### src/rtl/row_select_sequencer_if.sv
// Request/row-enable bundle between the access controller and the row
// select sequencer. The requester drives the master side and the sequencer
// implements the slave side.
interface row_select_sequencer_if #(
  parameter int ADDR_W    = 3,
  parameter int NUM_ROWS  = 8,
  parameter int MAX_BURST = 8
);
  localparam int BL_W = $clog2(MAX_BURST) + 1;

  logic                req;
  logic [ADDR_W-1:0]   start_address;
  logic [BL_W-1:0]     burst_len;
  logic                stall;
  logic [NUM_ROWS-1:0] decoded_address;
  logic [ADDR_W-1:0]   current_address;
  logic                row_valid;
  logic                busy;
  logic                done;
  logic                addr_err;

  modport master (
    output req, start_address, burst_len, stall,
    input  decoded_address, current_address, row_valid, busy, done, addr_err
  );

  modport slave (
    input  req, start_address, burst_len, stall,
    output decoded_address, current_address, row_valid, busy, done, addr_err
  );
endinterface

### src/rtl/row_select_sequencer.sv
// Registered row-select decoder: turns an accepted request (start row plus
// burst length) into a one-hot row enable, then walks consecutive rows with
// wrap at NUM_ROWS. Stall freezes the current row; out-of-range starts are
// flagged and never enable a row.
module row_select_sequencer #(
  parameter int ADDR_W    = 3,
  parameter int NUM_ROWS  = 8,
  parameter int MAX_BURST = 8
) (
  input  logic                    clk,
  input  logic                    rst,
  row_select_sequencer_if.slave   bus
);
  localparam int BL_W = $clog2(MAX_BURST) + 1;

  typedef enum logic [1:0] {IDLE, ACTIVE, FINISH} state_t;

  state_t              state, state_nx;
  logic [NUM_ROWS-1:0] dec_q, dec_nx;
  logic [ADDR_W-1:0]   cur_q, cur_nx;
  logic [BL_W-1:0]     rem_q, rem_nx;
  logic                valid_q, valid_nx;
  logic                busy_q, busy_nx;
  logic                done_q, done_nx;
  logic                err_q, err_nx;

  logic [BL_W-1:0]     eff_len;
  logic                in_range;
  logic [ADDR_W-1:0]   cur_step;

  // Burst length clamp and start-address range check on the request inputs.
  always_comb begin
    eff_len = bus.burst_len;
    if (bus.burst_len == '0)
      eff_len = BL_W'(1);
    else if (32'(bus.burst_len) > MAX_BURST)
      eff_len = BL_W'(MAX_BURST);
    in_range = 32'(bus.start_address) < NUM_ROWS;
    cur_step = (cur_q == ADDR_W'(NUM_ROWS - 1)) ? '0 : cur_q + ADDR_W'(1);
  end

  // Next-state and next-output computation; every output is a register.
  always_comb begin
    state_nx = state;
    dec_nx   = dec_q;
    cur_nx   = cur_q;
    rem_nx   = rem_q;
    valid_nx = valid_q;
    busy_nx  = busy_q;
    done_nx  = done_q;
    err_nx   = err_q;
    unique case (state)
      IDLE: begin
        if (bus.req) begin
          busy_nx = 1'b1;
          if (in_range) begin
            state_nx = ACTIVE;
            dec_nx   = NUM_ROWS'(1) << bus.start_address;
            cur_nx   = bus.start_address;
            valid_nx = 1'b1;
            err_nx   = 1'b0;
            rem_nx   = eff_len - BL_W'(1);
          end else begin
            state_nx = FINISH;
            dec_nx   = '0;
            cur_nx   = '0;
            valid_nx = 1'b0;
            done_nx  = 1'b1;
            err_nx   = 1'b1;
            rem_nx   = '0;
          end
        end
      end
      ACTIVE: begin
        if (!bus.stall) begin
          if (rem_q != '0) begin
            dec_nx = NUM_ROWS'(1) << cur_step;
            cur_nx = cur_step;
            rem_nx = rem_q - BL_W'(1);
          end else begin
            state_nx = FINISH;
            dec_nx   = '0;
            cur_nx   = '0;
            valid_nx = 1'b0;
            done_nx  = 1'b1;
          end
        end
      end
      FINISH: begin
        state_nx = IDLE;
        busy_nx  = 1'b0;
        done_nx  = 1'b0;
        rem_nx   = '0;
      end
      default: begin
        state_nx = IDLE;
        dec_nx   = '0;
        cur_nx   = '0;
        rem_nx   = '0;
        valid_nx = 1'b0;
        busy_nx  = 1'b0;
        done_nx  = 1'b0;
      end
    endcase
  end

  // State and output registers with asynchronous clear.
  always_ff @(posedge clk or posedge rst) begin
    if (rst) begin
      state   <= IDLE;
      dec_q   <= '0;
      cur_q   <= '0;
      rem_q   <= '0;
      valid_q <= 1'b0;
      busy_q  <= 1'b0;
      done_q  <= 1'b0;
      err_q   <= 1'b0;
    end else begin
      state   <= state_nx;
      dec_q   <= dec_nx;
      cur_q   <= cur_nx;
      rem_q   <= rem_nx;
      valid_q <= valid_nx;
      busy_q  <= busy_nx;
      done_q  <= done_nx;
      err_q   <= err_nx;
    end
  end

  assign bus.decoded_address = dec_q;
  assign bus.current_address = cur_q;
  assign bus.row_valid       = valid_q;
  assign bus.busy            = busy_q;
  assign bus.done            = done_q;
  assign bus.addr_err        = err_q;
endmodule

### src/flat_wrapper.sv
// flat-port wrapper written by rule: the top's interface ports become plain ports
module row_select_sequencer_flat 
#(
  parameter int ADDR_W    = 3,
  parameter int NUM_ROWS  = 8,
  parameter int MAX_BURST = 8
)
  (clk, rst, bus_req, bus_start_address, bus_burst_len, bus_stall, bus_decoded_address, bus_current_address, bus_row_valid, bus_busy, bus_done, bus_addr_err);
  row_select_sequencer_if #(.ADDR_W(ADDR_W), .NUM_ROWS(NUM_ROWS), .MAX_BURST(MAX_BURST)) bus_i ();
  input  logic clk;
  input  logic rst;
  input wire logic [$bits(bus_i.req)-1:0] bus_req;
  input wire logic [$bits(bus_i.start_address)-1:0] bus_start_address;
  input wire logic [$bits(bus_i.burst_len)-1:0] bus_burst_len;
  input wire logic [$bits(bus_i.stall)-1:0] bus_stall;
  output wire logic [$bits(bus_i.decoded_address)-1:0] bus_decoded_address;
  output wire logic [$bits(bus_i.current_address)-1:0] bus_current_address;
  output wire logic [$bits(bus_i.row_valid)-1:0] bus_row_valid;
  output wire logic [$bits(bus_i.busy)-1:0] bus_busy;
  output wire logic [$bits(bus_i.done)-1:0] bus_done;
  output wire logic [$bits(bus_i.addr_err)-1:0] bus_addr_err;
  assign bus_i.req = bus_req;
  assign bus_i.start_address = bus_start_address;
  assign bus_i.burst_len = bus_burst_len;
  assign bus_i.stall = bus_stall;
  assign bus_decoded_address = bus_i.decoded_address;
  assign bus_current_address = bus_i.current_address;
  assign bus_row_valid = bus_i.row_valid;
  assign bus_busy = bus_i.busy;
  assign bus_done = bus_i.done;
  assign bus_addr_err = bus_i.addr_err;
  row_select_sequencer #(.ADDR_W(ADDR_W), .NUM_ROWS(NUM_ROWS), .MAX_BURST(MAX_BURST)) u_core (.clk(clk), .rst(rst), .bus(bus_i));
endmodule
### config.mk
export PLATFORM = asap7
export DESIGN_NAME = row_select_sequencer_flat
export DESIGN_NICKNAME = d
export VERILOG_FILES = /design/src/rtl/row_select_sequencer_if.sv /design/src/rtl/row_select_sequencer.sv /design/src/flat_wrapper.sv
export SDC_FILE = /design/constraint.sdc
export NUM_CORES = 1
export LEC_CHECK = 0
export BUFFER_PORTS_ARGS = -buffer_cell BUFx2_ASAP7_75t_R
export CAP_MARGIN = 20
export CORE_AREA = 0.8 0.8 8.2 8.4
export CORNER = BC
export DETAILED_ROUTE_END_ITERATION = 6
export DIE_AREA = 0 0 9 9.2
export SYNTH_ARGS = -nofsm -noshare
export SYNTH_HDL_FRONTEND = slang
export SYNTH_SLANG_ARGS = --single-unit
### constraint.sdc
# times in ps, capacitances in fF
create_clock -name clk -period 170 [get_ports clk]
set_clock_uncertainty 20 [all_clocks]
set_input_delay 0 -clock clk [delete_from_list [all_inputs] [get_ports clk]]
set_output_delay 0 -clock clk [all_outputs]
set_load 3 [all_outputs]
==> flow_metrics.env, run 1 <==
export IMPL_slew_viol_final=0
export IMPL_coreArea_um2=55.5
export IMPL_cts_htree_levels=1
export IMPL_gp_congestion=0.547
export IMPL_cts_sinks=20
export IMPL_worstHoldPathType="in -> async"
export IMPL_timing_final_crit_share=1.10
export IMPL_ant_nets=0
export IMPL_grt_pass1_wl_um=652
export IMPL_syn_to_final_growth_pct=50.7
export IMPL_viasPerCell=5.47
export IMPL_yosysWarningCount=1
export IMPL_n_antenna_cell=0
export IMPL_worstPathRequired_ps=172
export IMPL_status="finished, violations left"
export IMPL_start_kind="flip-flop"
export IMPL_portBuffers=24
export IMPL_worstReg2RegStart="u_core.state[1]$_DFFE_PP0P_"
export IMPL_drt_iter0_markers=24
export IMPL_crit_family="compound AO/OA/AOI/OAI gates"
export IMPL_tightestPinTransition_ps=65.5
export IMPL_timing_worst_setup_path_type="reg -> reg"
export IMPL_fin_crit_ps=187
export IMPL_synth_seq_area_share=0.415
export IMPL_syn_inst=137
export IMPL_r2r_slack_ps=-17
export IMPL_worstPathCellList="BUFx6f, AND2x4, AO21x2, INVx4, AO221x1, OA21x2"
export IMPL_postSynthAreaPerCell_um2=0.133
export IMPL_multiInputGateArea_um2=8.84
export IMPL_setup_violations=16
export IMPL_r2r_end="u_core.bus.current_address[0]$_DFFE_PP0P_"
export IMPL_wl_per_cell_um=1.34
export IMPL_dieArea_um2=82.8
export IMPL_powerDensity_nw_per_um2=51000
export IMPL_worst_path_buf_inv=2
export IMPL_cts_tree="done"
export IMPL_total_leakage_power_nw=15.0
export IMPL_clkLatencyLatePin_ps=34
export IMPL_yosys_top_cells_area="DFFASRHQNx1 (41%), AO21x1 (6.7%), INVx1 (6.2%)"
export IMPL_rr_worst_depth=6
export IMPL_vias=1592
export IMPL_grt_pass1_vias=1484
export IMPL_rows=28
export IMPL_ys_types=36
export IMPL_overflow=0
export IMPL_violations="negative setup slack"
export IMPL_max_slew_margin_rel=0.795
export IMPL_num_fill_cells=302
export IMPL_grt_usage=0.0609
export IMPL_hold_worst_slack_ps=1.89
export IMPL_die_h_um=9.20
export IMPL_start_util=0.329
export IMPL_cp_max_fo=8
export IMPL_grt_start_max_net_pins=21
export IMPL_clock_root_buffer="BUFx2"
export IMPL_clk_path_buf_depth=2
export IMPL_register_area_um2=7.58
export IMPL_synth_top_area_share=0.415
export IMPL_drt_total_wl_um=390
export IMPL_fin_ws_ps=-17.5
export IMPL_fin_cells=291
export IMPL_cp_arrival_ps=190
export IMPL_ir_worst_vdd_mv=8.94
export IMPL_syn_area_um2=18.3
export IMPL_crit_path_end_kind="flip-flop"
export IMPL_drc=0
export IMPL_rsz0062_at_grt="yes"
export IMPL_firstDrtPassIters=3
export IMPL_synth_top_cell_by_area="DFFASRHQNx1"
export IMPL_cts_buffers=3
export IMPL_dp_hpwl_um=285
export IMPL_die_w_um=9
export IMPL_ys_ff_latch=20
export IMPL_drive_gt1_frac=0.532
export IMPL_path_clk_slew_ps=27
export IMPL_cpPeakStageDelay_ps=52
export IMPL_dp_cells=253
export IMPL_maxCapViolCount=0
export IMPL_ios=26
export IMPL_slowest_stage="DFFASRHQNx1"
export IMPL_fmax_ghz=5.33
export IMPL_hold_viol=0
export IMPL_fin_nets=247
[cells in the final DEF (no fill, tap or decap), drive strengths merged, types with 2 or more instances in the layout]
cell       count
NOR2           4
AO221          2
DFFASRHQN     20
OA211          3
OR2            3
INV           28
AND2           6
TIEHI         20
AO33           3
OA21           9
AOI21          4
BUF           86
AO21          17
AND3           2
AND4           8
OAI22          3
NAND2          6
[cell families (layout without fill, tap and decap cells)]
| group | Yosys count | in the layout | synth area share |
|---|---|---|---|
| compound gates | 46 | 46 | 0.279 |
| xor+xnor | 2 | 2 | 0.0175 |
| buf+inv | 35 | 114 | 0.107 |
| flops | 20 | 20 | 0.415 |
| other cells | 2 | 21 | 0.00478 |
| simple gates | 32 | 32 | 0.177 |
[flip-flops by register name, indices dropped and copies added, names as in the netlist]
signal and count:
u_core.rem_q 4, u_core.bus.current_address 3, u_core.bus.busy 1, u_core.bus.done 1, u_core.bus.row_valid 1, u_core.bus.decoded_address 8, u_core.state 2
[area by class of cell]
class,count,area share
tie cells,21,0.0333
flip-flops and latches,20,0.275
multi-input cells,80,0.321
inverters,28,0.0487
clock buffers,4,0.0143
well taps,56,0.0593
repair buffers,82,0.249
[power breakdown]
group / leakage [nW] / switching, mW / internal (mW) / total, mW
combinational: 12.5 / 0.466 / 0.530 / 0.996
sequential: 2.22 / 0.0377 / 0.264 / 0.302
clock: 0.283 / 0.0578 / 0.0506 / 0.108
[synth_stat cells (all sizes together)]
| library cell | n |
|---|---|
| AND2 | 6 |
| AND3 | 2 |
| AND4 | 8 |
| AO21 | 17 |
| AO221 | 2 |
| AO32 | 1 |
| AO33 | 3 |
| AOI21 | 4 |
| AOI22 | 1 |
| BUF | 7 |
| DFFASRHQN | 20 |
| INV | 28 |
| NAND2 | 6 |
| NOR2 | 4 |
| NOR3 | 1 |
| OA21 | 9 |
| OA211 | 3 |
| OA22 | 1 |
| OA33 | 1 |
| OAI21 | 1 |
| OAI22 | 3 |
| OR2 | 3 |
| OR3 | 1 |
| OR5 | 1 |
| TIEHI | 1 |
| TIELO | 1 |
| XNOR2 | 1 |
| XOR2 | 1 |
[worst max path at each step]
| stage | from | end | slack, ps | cells past startpoint |
|---|---|---|---|---|
| after CTS | u_core.state[1]$_DFFE_PP0P_ | u_core.bus.decoded_address[6]$_DFFE_PP0P_ | -16 | 6 |
| final | u_core.state[1]$_DFFE_PP0P_ | u_core.bus.current_address[0]$_DFFE_PP0P_ | -17 | 6 |
| after floorplan | u_core.rem_q[1]$_DFFE_PP0P_ | u_core.bus.current_address[1]$_DFFE_PP0P_ | -15 | 6 |
| after global placement | u_core.state[1]$_DFFE_PP0P_ | u_core.rem_q[1]$_DFFE_PP0P_ | -12 | 6 |
| after global routing | u_core.state[1]$_DFFE_PP0P_ | u_core.bus.decoded_address[5]$_DFFE_PP0P_ | -21 | 6 |
| after detailed placement | u_core.state[1]$_DFFE_PP0P_ | u_core.bus.decoded_address[6]$_DFFE_PP0P_ | -13 | 6 |
[worst min-delay path: stages]
cell	delay [ps]
BUFx2	10
BUFx2	12
BUFx2	12
BUFx2	12
INVx1	5
BUFx2	33
[layer usage]
| layer | vias to the layer above | wire length, µm | GRT usage |
|---|---|---|---|
| M7 | - | 0 | 0 |
| M6 | 0 | 0 | 0 |
| M5 | 0 | 9 | 0.0162 |
| M4 | 18 | 31 | 0.0179 |
| M3 | 68 | 199 | 0.123 |
| M2 | 864 | 149 | 0.139 |
| M1 | 642 | - | - |
[timing repair]
item	in CTS	in global routing
setup endpoints to repair	16	17
setup buffers	2	4
hold buffers	28	0
endpoints found under the hold margin	40	0
pin swaps	6	5
resized for setup	3	6
[stage by stage]
stage	total power [mW]	setup slack (ps)	cell area, µm²	utilization	TNS (ps)
floorplan	1.00	-14.9	19.3	-	-125
global placement	1.24	-11.6	24.2	0.437	-145
detailed placement	1.24	-12.8	24.2	0.437	-170
CTS	1.38	-15.9	27.0	0.486	-204
global route	1.46	-20.7	27.6	0.496	-278
finish	1.41	-17.5	27.6	0.496	-222
(Power assumes the default switching activity.)
==> run 2: changes to the inputs <==
--- a/config.mk
+++ b/config.mk
@@ -14,3 +14,4 @@
 export SYNTH_ARGS = -nofsm -noshare
 export SYNTH_HDL_FRONTEND = slang
 export SYNTH_SLANG_ARGS = --single-unit
+export TNS_END_PERCENT = 10
==> constraint.sdc (replaced) <==
# times in ps, capacitances in fF
create_clock -name clk -period 190 [get_ports clk]
set_clock_uncertainty 20 [all_clocks]
set_input_delay 0 -clock clk [delete_from_list [all_inputs] [get_ports clk]]
set_output_delay 0 -clock clk [all_outputs]
set_load 3 [all_outputs]
==> run 2 against run 1 <==
The flow now finishes without violations. Sequential share of layout area rose by 2.3 points. Sequential power fell by 9.9%. Critical path type unchanged. Global-route usage fell by 0.43 points. Core utilization fell by 3.8 points. Largest cell class unchanged. Critical endpoint is now u_core.bus.decoded_address[4]$_DFFE_PP0P_. Wire length fell by 8.2%. Total power fell by 21%. First-iteration DRC count fell by 46%.
==> flow_metrics.env, run 2 (synthesized netlist as in run 1, its figures left out) <==
export IMPL_finalSetupTns_ps=0
export IMPL_clk_path_buf_depth=2
export IMPL_cts_sinks=20
export IMPL_cp_max_fo=9
export IMPL_top_layer="M5"
export IMPL_total_leakage_power_nw=12.7
export IMPL_fin_nets=231
export IMPL_ir_worst_vdd_mv=8.18
export IMPL_worstPathCellList="INVx1, NOR3x2, BUFx3, NAND2x1, OA33x2, OAI21x1"
export IMPL_grt_usage=0.0566
export IMPL_worstPathRequired_ps=191
export IMPL_m3RoutedLength_um=168
export IMPL_grt_start_max_net_pins=21
export IMPL_worst_path_buf_inv=2
export IMPL_clkLatencyLatePin_ps=33
export IMPL_cts_tree="done"
export IMPL_coreArea_um2=55.5
export IMPL_drt_iter0_markers=13
export IMPL_portBuffers=24
export IMPL_grt_pass1_vias=1414
export IMPL_dieArea_um2=82.8
export IMPL_cp_arrival_ps=191
export IMPL_viasPerCell=5.53
export IMPL_timing_final_crit_share=0.997
export IMPL_n_antenna_cell=0
export IMPL_dp_hpwl_um=261
export IMPL_final_common_cell="BUFx2"
export IMPL_die_w_um=9
export IMPL_grt_pass1_wl_um=608
export IMPL_status="finished clean"
export IMPL_p_int_mw=0.642
export IMPL_cts_buffers=3
export IMPL_setup_violations=0
export IMPL_worstHoldPathType="in -> reg"
export IMPL_powerDensity_nw_per_um2=43500
export IMPL_gp_congestion=0.525
export IMPL_largest_reg_flops=8
export IMPL_rows=28
export IMPL_cpPeakStageDelay_ps=48
export IMPL_fin_crit_ps=189
export IMPL_wl_m4_um=35
export IMPL_maxCapViolCount=0
export IMPL_place_area_um2=23.2
export IMPL_drc=0
export IMPL_cts_setup_buffers=0
export IMPL_drt_total_wl_um=358
export IMPL_timing_worst_setup_path_type="reg -> reg"
export IMPL_hold_worst_slack_ps=0.591
export IMPL_hold_viol=0
export IMPL_final_area_um2=25.5
export IMPL_drive_gt1_frac=0.482
export IMPL_tightestPinTransition_ps=62.2
export IMPL_max_slew_margin_rel=0.806
export IMPL_path_clk_slew_ps=24
export IMPL_crit_family="flip-flops"
export IMPL_routedLengthm2_um=138
export IMPL_slew_viol_final=0
export IMPL_sw_frac_of_total=0.421
export IMPL_fmax_ghz=5.28
export IMPL_start_util=0.329
export IMPL_wl_per_cell_um=1.31
export IMPL_clkPwrFrac=0.061
export IMPL_final_cell_mix="BUFx2 (55), INVx1 (26), DFFASRHQNx1 (20), TIEHIx1 (20), AO21x1 (14)"
export IMPL_syn_to_final_growth_pct=39.2
export IMPL_combPwrFrac=0.693
export IMPL_post_route_util=0.459
export IMPL_die_h_um=9.20
export IMPL_crit_path_end_kind="flip-flop"
export IMPL_ios=26
export IMPL_rsz0062_at_grt="yes"
export IMPL_vias=1514
export IMPL_ant_nets=0
export IMPL_pwr_share_seq=0.245
export IMPL_p_switching_mw=0.466
export IMPL_slowest_stage="DFFASRHQNx1"
export IMPL_clock_root_buffer="BUFx2"
export IMPL_cts_htree_levels=1
export IMPL_overflow=0
export IMPL_start_kind="flip-flop"
export IMPL_firstDrtPassIters=4
export IMPL_num_fill_cells=307
## run 2: area by class of cell
cell class / count / area (µm²) / area share
tie cells: 21 / 0.919 / 0.0361
repair buffers: 66 / 5.16 / 0.203
well taps: 56 / 1.63 / 0.0641
clock buffers: 3 / 0.219 / 0.00859
inverters: 28 / 1.28 / 0.0504
flip-flops and latches: 20 / 7.58 / 0.298
multi-input cells: 80 / 8.66 / 0.340
## run 2: what timing repair did
item                                   in CTS  in global routing
resized for setup                           0                  1
hold buffers                               28                  0
endpoints found under the hold margin      40                  0
setup endpoints to repair                   0                  5
## run 2: worst paths after layout
kind | endpoint | slack [ps] | cells after the start | from
worst max-delay path | u_core.bus.decoded_address[4]$_DFFE_PP0P_ | 0.7 | 6 | u_core.state[1]$_DFFE_PP0P_
worst min register to register | u_core.bus.decoded_address[0]$_DFFE_PP0P_ | 20 | 1 | u_core.bus.decoded_address[0]$_DFFE_PP0P_
min in group asynchronous | u_core.bus.busy$_DFFE_PP0P_ | 3 | 6 | rst
max in group asynchronous | u_core.bus.decoded_address[2]$_DFFE_PP0P_ | 131 | 6 | rst
worst max register to register | u_core.bus.decoded_address[4]$_DFFE_PP0P_ | 0.7 | 6 | u_core.state[1]$_DFFE_PP0P_
worst min-delay path | u_core.rem_q[1]$_DFFE_PP0P_ | 0.6 | 6 | bus_burst_len[0]
## run 2: power groups by stage
stage / Clock [mW] / Combinational [mW] / Sequential (mW)
finish: 0.0678 / 0.769 / 0.272
global route: 0.0743 / 0.806 / 0.276
CTS: 0.0693 / 0.769 / 0.273
detailed placement: 0 / 0.747 / 0.278
global placement: 0 / 0.749 / 0.277
floorplan: 0 / 0.601 / 0.277
## run 2: per-layer routing
metal  GRT usage  up-vias
M1             -      609
M2         0.130      794
M3         0.108       92
M4        0.0138       19
M5        0.0253        0
M6             0        0
M7             0        -
## run 2: metrics by stage
step / setup WS (ps) / instances / total power, mW
3_3_place_gp: 5.42 / 243 / 1.03
4_1_cts: 0.896 / 274 / 1.11
6_report: 0.658 / 274 / 1.11
3_5_place_dp: 3.98 / 243 / 1.03
5_1_grt: -5.55 / 274 / 1.16
2_1_floorplan: 1.29 / 156 / 0.878
## run 2: worst min-delay path, stage by stage
cell and delay (ps):
BUFx2 11, INVx1 5, AO221x1 16, OA21x2 14
XNOR2x2 16, OAI22x1 6
==> run 3: changes to the inputs <==
==> constraint.sdc (replaced) <==
# times in ps, capacitances in fF
create_clock -name clk -period 190 [get_ports clk]
set_clock_uncertainty 20 [all_clocks]
set_input_delay 9.5 -clock clk [delete_from_list [all_inputs] [get_ports clk]]
set_output_delay 9.5 -clock clk [all_outputs]
set_load 3 [all_outputs]
==> run 3 against run 2 <==
Critical path depth stayed put. Sequential cell count did not move. Total power is 0.48% lower. Setup slack better by 0.15 ps. Sequential share of layout area increased by 1.1 points. Count of clock-buffer cells in the layout is the same. Largest cell class unchanged. Largest power group unchanged.
==> flow_metrics.env, run 3 (synthesized netlist as in run 1, its figures left out) <==
export IMPL_cp_max_fo=9
export IMPL_ios=26
export IMPL_fmax_ghz=5.29
export IMPL_rsz0062_at_grt="yes"
export IMPL_die_w_um=9
export IMPL_path_clk_slew_ps=23
export IMPL_p_switching_mw=0.463
export IMPL_clk_path_buf_depth=2
export IMPL_endpoint="u_core.bus.decoded_address[4]$_DFFE_PP0P_"
export IMPL_cp_startpoint="u_core.state[1]$_DFFE_PP0P_"
export IMPL_n_antenna_cell=0
export IMPL_clkLatencyLatePin_ps=34
export IMPL_cts_setup_buffers=0
export IMPL_final_common_cell="BUFx2"
export IMPL_dieArea_um2=82.8
export IMPL_ir_worst_vdd_mv=8.18
export IMPL_drt_total_wl_um=342
export IMPL_ant_nets=0
export IMPL_drt_iter0_markers=37
export IMPL_pwr_share_seq=0.247
export IMPL_fin_crit_ps=189
export IMPL_cts_htree_levels=1
export IMPL_portBuffers=24
export IMPL_syn_to_final_growth_pct=34.3
export IMPL_gp_congestion=0.525
export IMPL_total_leakage_power_nw=12.1
export IMPL_status="finished clean"
export IMPL_die_h_um=9.20
export IMPL_hold_viol=0
export IMPL_timing_final_crit_share=0.996
export IMPL_p_int_mw=0.640
export IMPL_maxCapViolCount=0
export IMPL_worstHoldPathType="in -> reg"
export IMPL_firstDrtPassIters=4
export IMPL_cp_arrival_ps=190
export IMPL_viasPerCell=5.62
export IMPL_sw_frac_of_total=0.420
export IMPL_drc=0
export IMPL_overflow=0
export IMPL_num_fill_cells=300
export IMPL_final_cell_mix="BUFx2 (43), INVx1 (26), DFFASRHQNx1 (20), TIEHIx1 (20), AO21x1 (14)"
export IMPL_slew_viol_final=0
export IMPL_cts_tree="done"
export IMPL_combPwrFrac=0.692
export IMPL_grt_pass1_vias=1364
export IMPL_setup_violations=0
export IMPL_start_util=0.329
export IMPL_crit_path_end_kind="flip-flop"
export IMPL_clkPwrFrac=0.061
export IMPL_timing_worst_setup_path_type="reg -> reg"
export IMPL_grt_pass1_wl_um=582
export IMPL_largest_reg_flops=8
export IMPL_grt_usage=0.0543
export IMPL_post_route_util=0.442
export IMPL_start_kind="flip-flop"
export IMPL_power_mw=1.10
export IMPL_coreArea_um2=55.5
export IMPL_fin_nets=219
export IMPL_powerDensity_nw_per_um2=44900
export IMPL_vias=1473
export IMPL_cts_sinks=20
export IMPL_rows=28
export IMPL_finalSetupTns_ps=0
export IMPL_rr_worst_depth=6
export IMPL_worstReg2RegStart="u_core.state[1]$_DFFE_PP0P_"
export IMPL_r2r_slack_ps=0.8
export IMPL_dp_hpwl_um=261
export IMPL_cts_buffers=3
export IMPL_max_slew_margin_rel=0.628
export IMPL_worstPathRequired_ps=191
export IMPL_clock_root_buffer="BUFx2"
export IMPL_tightestPinTransition_ps=119
export IMPL_wl_per_cell_um=1.31
export IMPL_grt_start_max_net_pins=21
export IMPL_r2r_end="u_core.bus.decoded_address[4]$_DFFE_PP0P_"
export IMPL_drive_gt1_frac=0.451
[run 3: cell count changes in the layout (fill, tap and decap cells not counted), sizes merged]
cell  change
BUF      -12
[run 3: timing repair]
| item | in CTS | in global routing |
|---|---|---|
| endpoints found under the hold margin | 38 | 0 |
| hold buffers | 16 | 0 |
| endpoints found under the setup margin | 0 | 6 |
| gates resized for setup | 0 | 0 |
[run 3: layer usage]
layer  track usage  wire length (µm)  vias up
M5          0.0233                14        0
M3           0.102               158      108
M2           0.128               132      759
M6               0                 0        0
M1               -                 -      585
M7               0                 0        -
M4          0.0128                36       21
[run 3: power by group through the flow]
stage | registers [mW] | clock network, mW | logic [mW]
after global routing | 0.276 | 0.0743 | 0.802
after floorplan | 0.277 | 0 | 0.601
after detailed placement | 0.278 | 0 | 0.747
after CTS | 0.273 | 0.0693 | 0.767
after global placement | 0.277 | 0 | 0.749
final | 0.272 | 0.0677 | 0.763
[run 3: worst max-delay path: stages, from the launching register on]
cell and delay, ps:
DFFASRHQNx1 48, INVx1 23, NOR3x2 21, BUFx3 20, NAND2x1 7, OA33x2 29
OAI21x1 9
[run 3: worst min-delay path by stage]
stage	start	depth (start not counted)	slack [ps]	end
6_report	bus_burst_len[2]	5	0.4	u_core.rem_q[3]$_DFFE_PP0P_
5_1_grt	bus_start_address[1]	4	1	u_core.bus.current_address[1]$_DFFE_PP0P_
4_1_cts	bus_burst_len[2]	5	0.2	u_core.rem_q[3]$_DFFE_PP0P_
3_5_place_dp	bus_req	2	8	u_core.bus.row_valid$_DFFE_PP0P_
3_3_place_gp	bus_req	2	8	u_core.bus.row_valid$_DFFE_PP0P_
2_1_floorplan	bus_req	1	-8	u_core.bus.row_valid$_DFFE_PP0P_
[run 3: final cells by class]
class / count / area [µm²] / area share
Timing Repair Buffer: 54 / 4.26 / 0.173
Clock buffer: 3 / 0.219 / 0.00891
Sequential cell: 20 / 7.58 / 0.309
Tie cell: 21 / 0.919 / 0.0374
Multi-Input combinational cell: 80 / 8.66 / 0.353
Tap cell: 56 / 1.63 / 0.0665
Inverter: 28 / 1.28 / 0.0523
[run 3: per-stage QoR]
step,area [µm²],hold slack [ps],std cells,worst slack [ps]
final,24.6,0.435,262,0.812
after global routing,24.6,1.16,262,-5.55
after CTS,24.6,0.178,262,0.896
after detailed placement,23.2,8.27,243,3.98
after global placement,23.2,8.20,243,5.42
after floorplan,19.1,-7.58,156,1.29
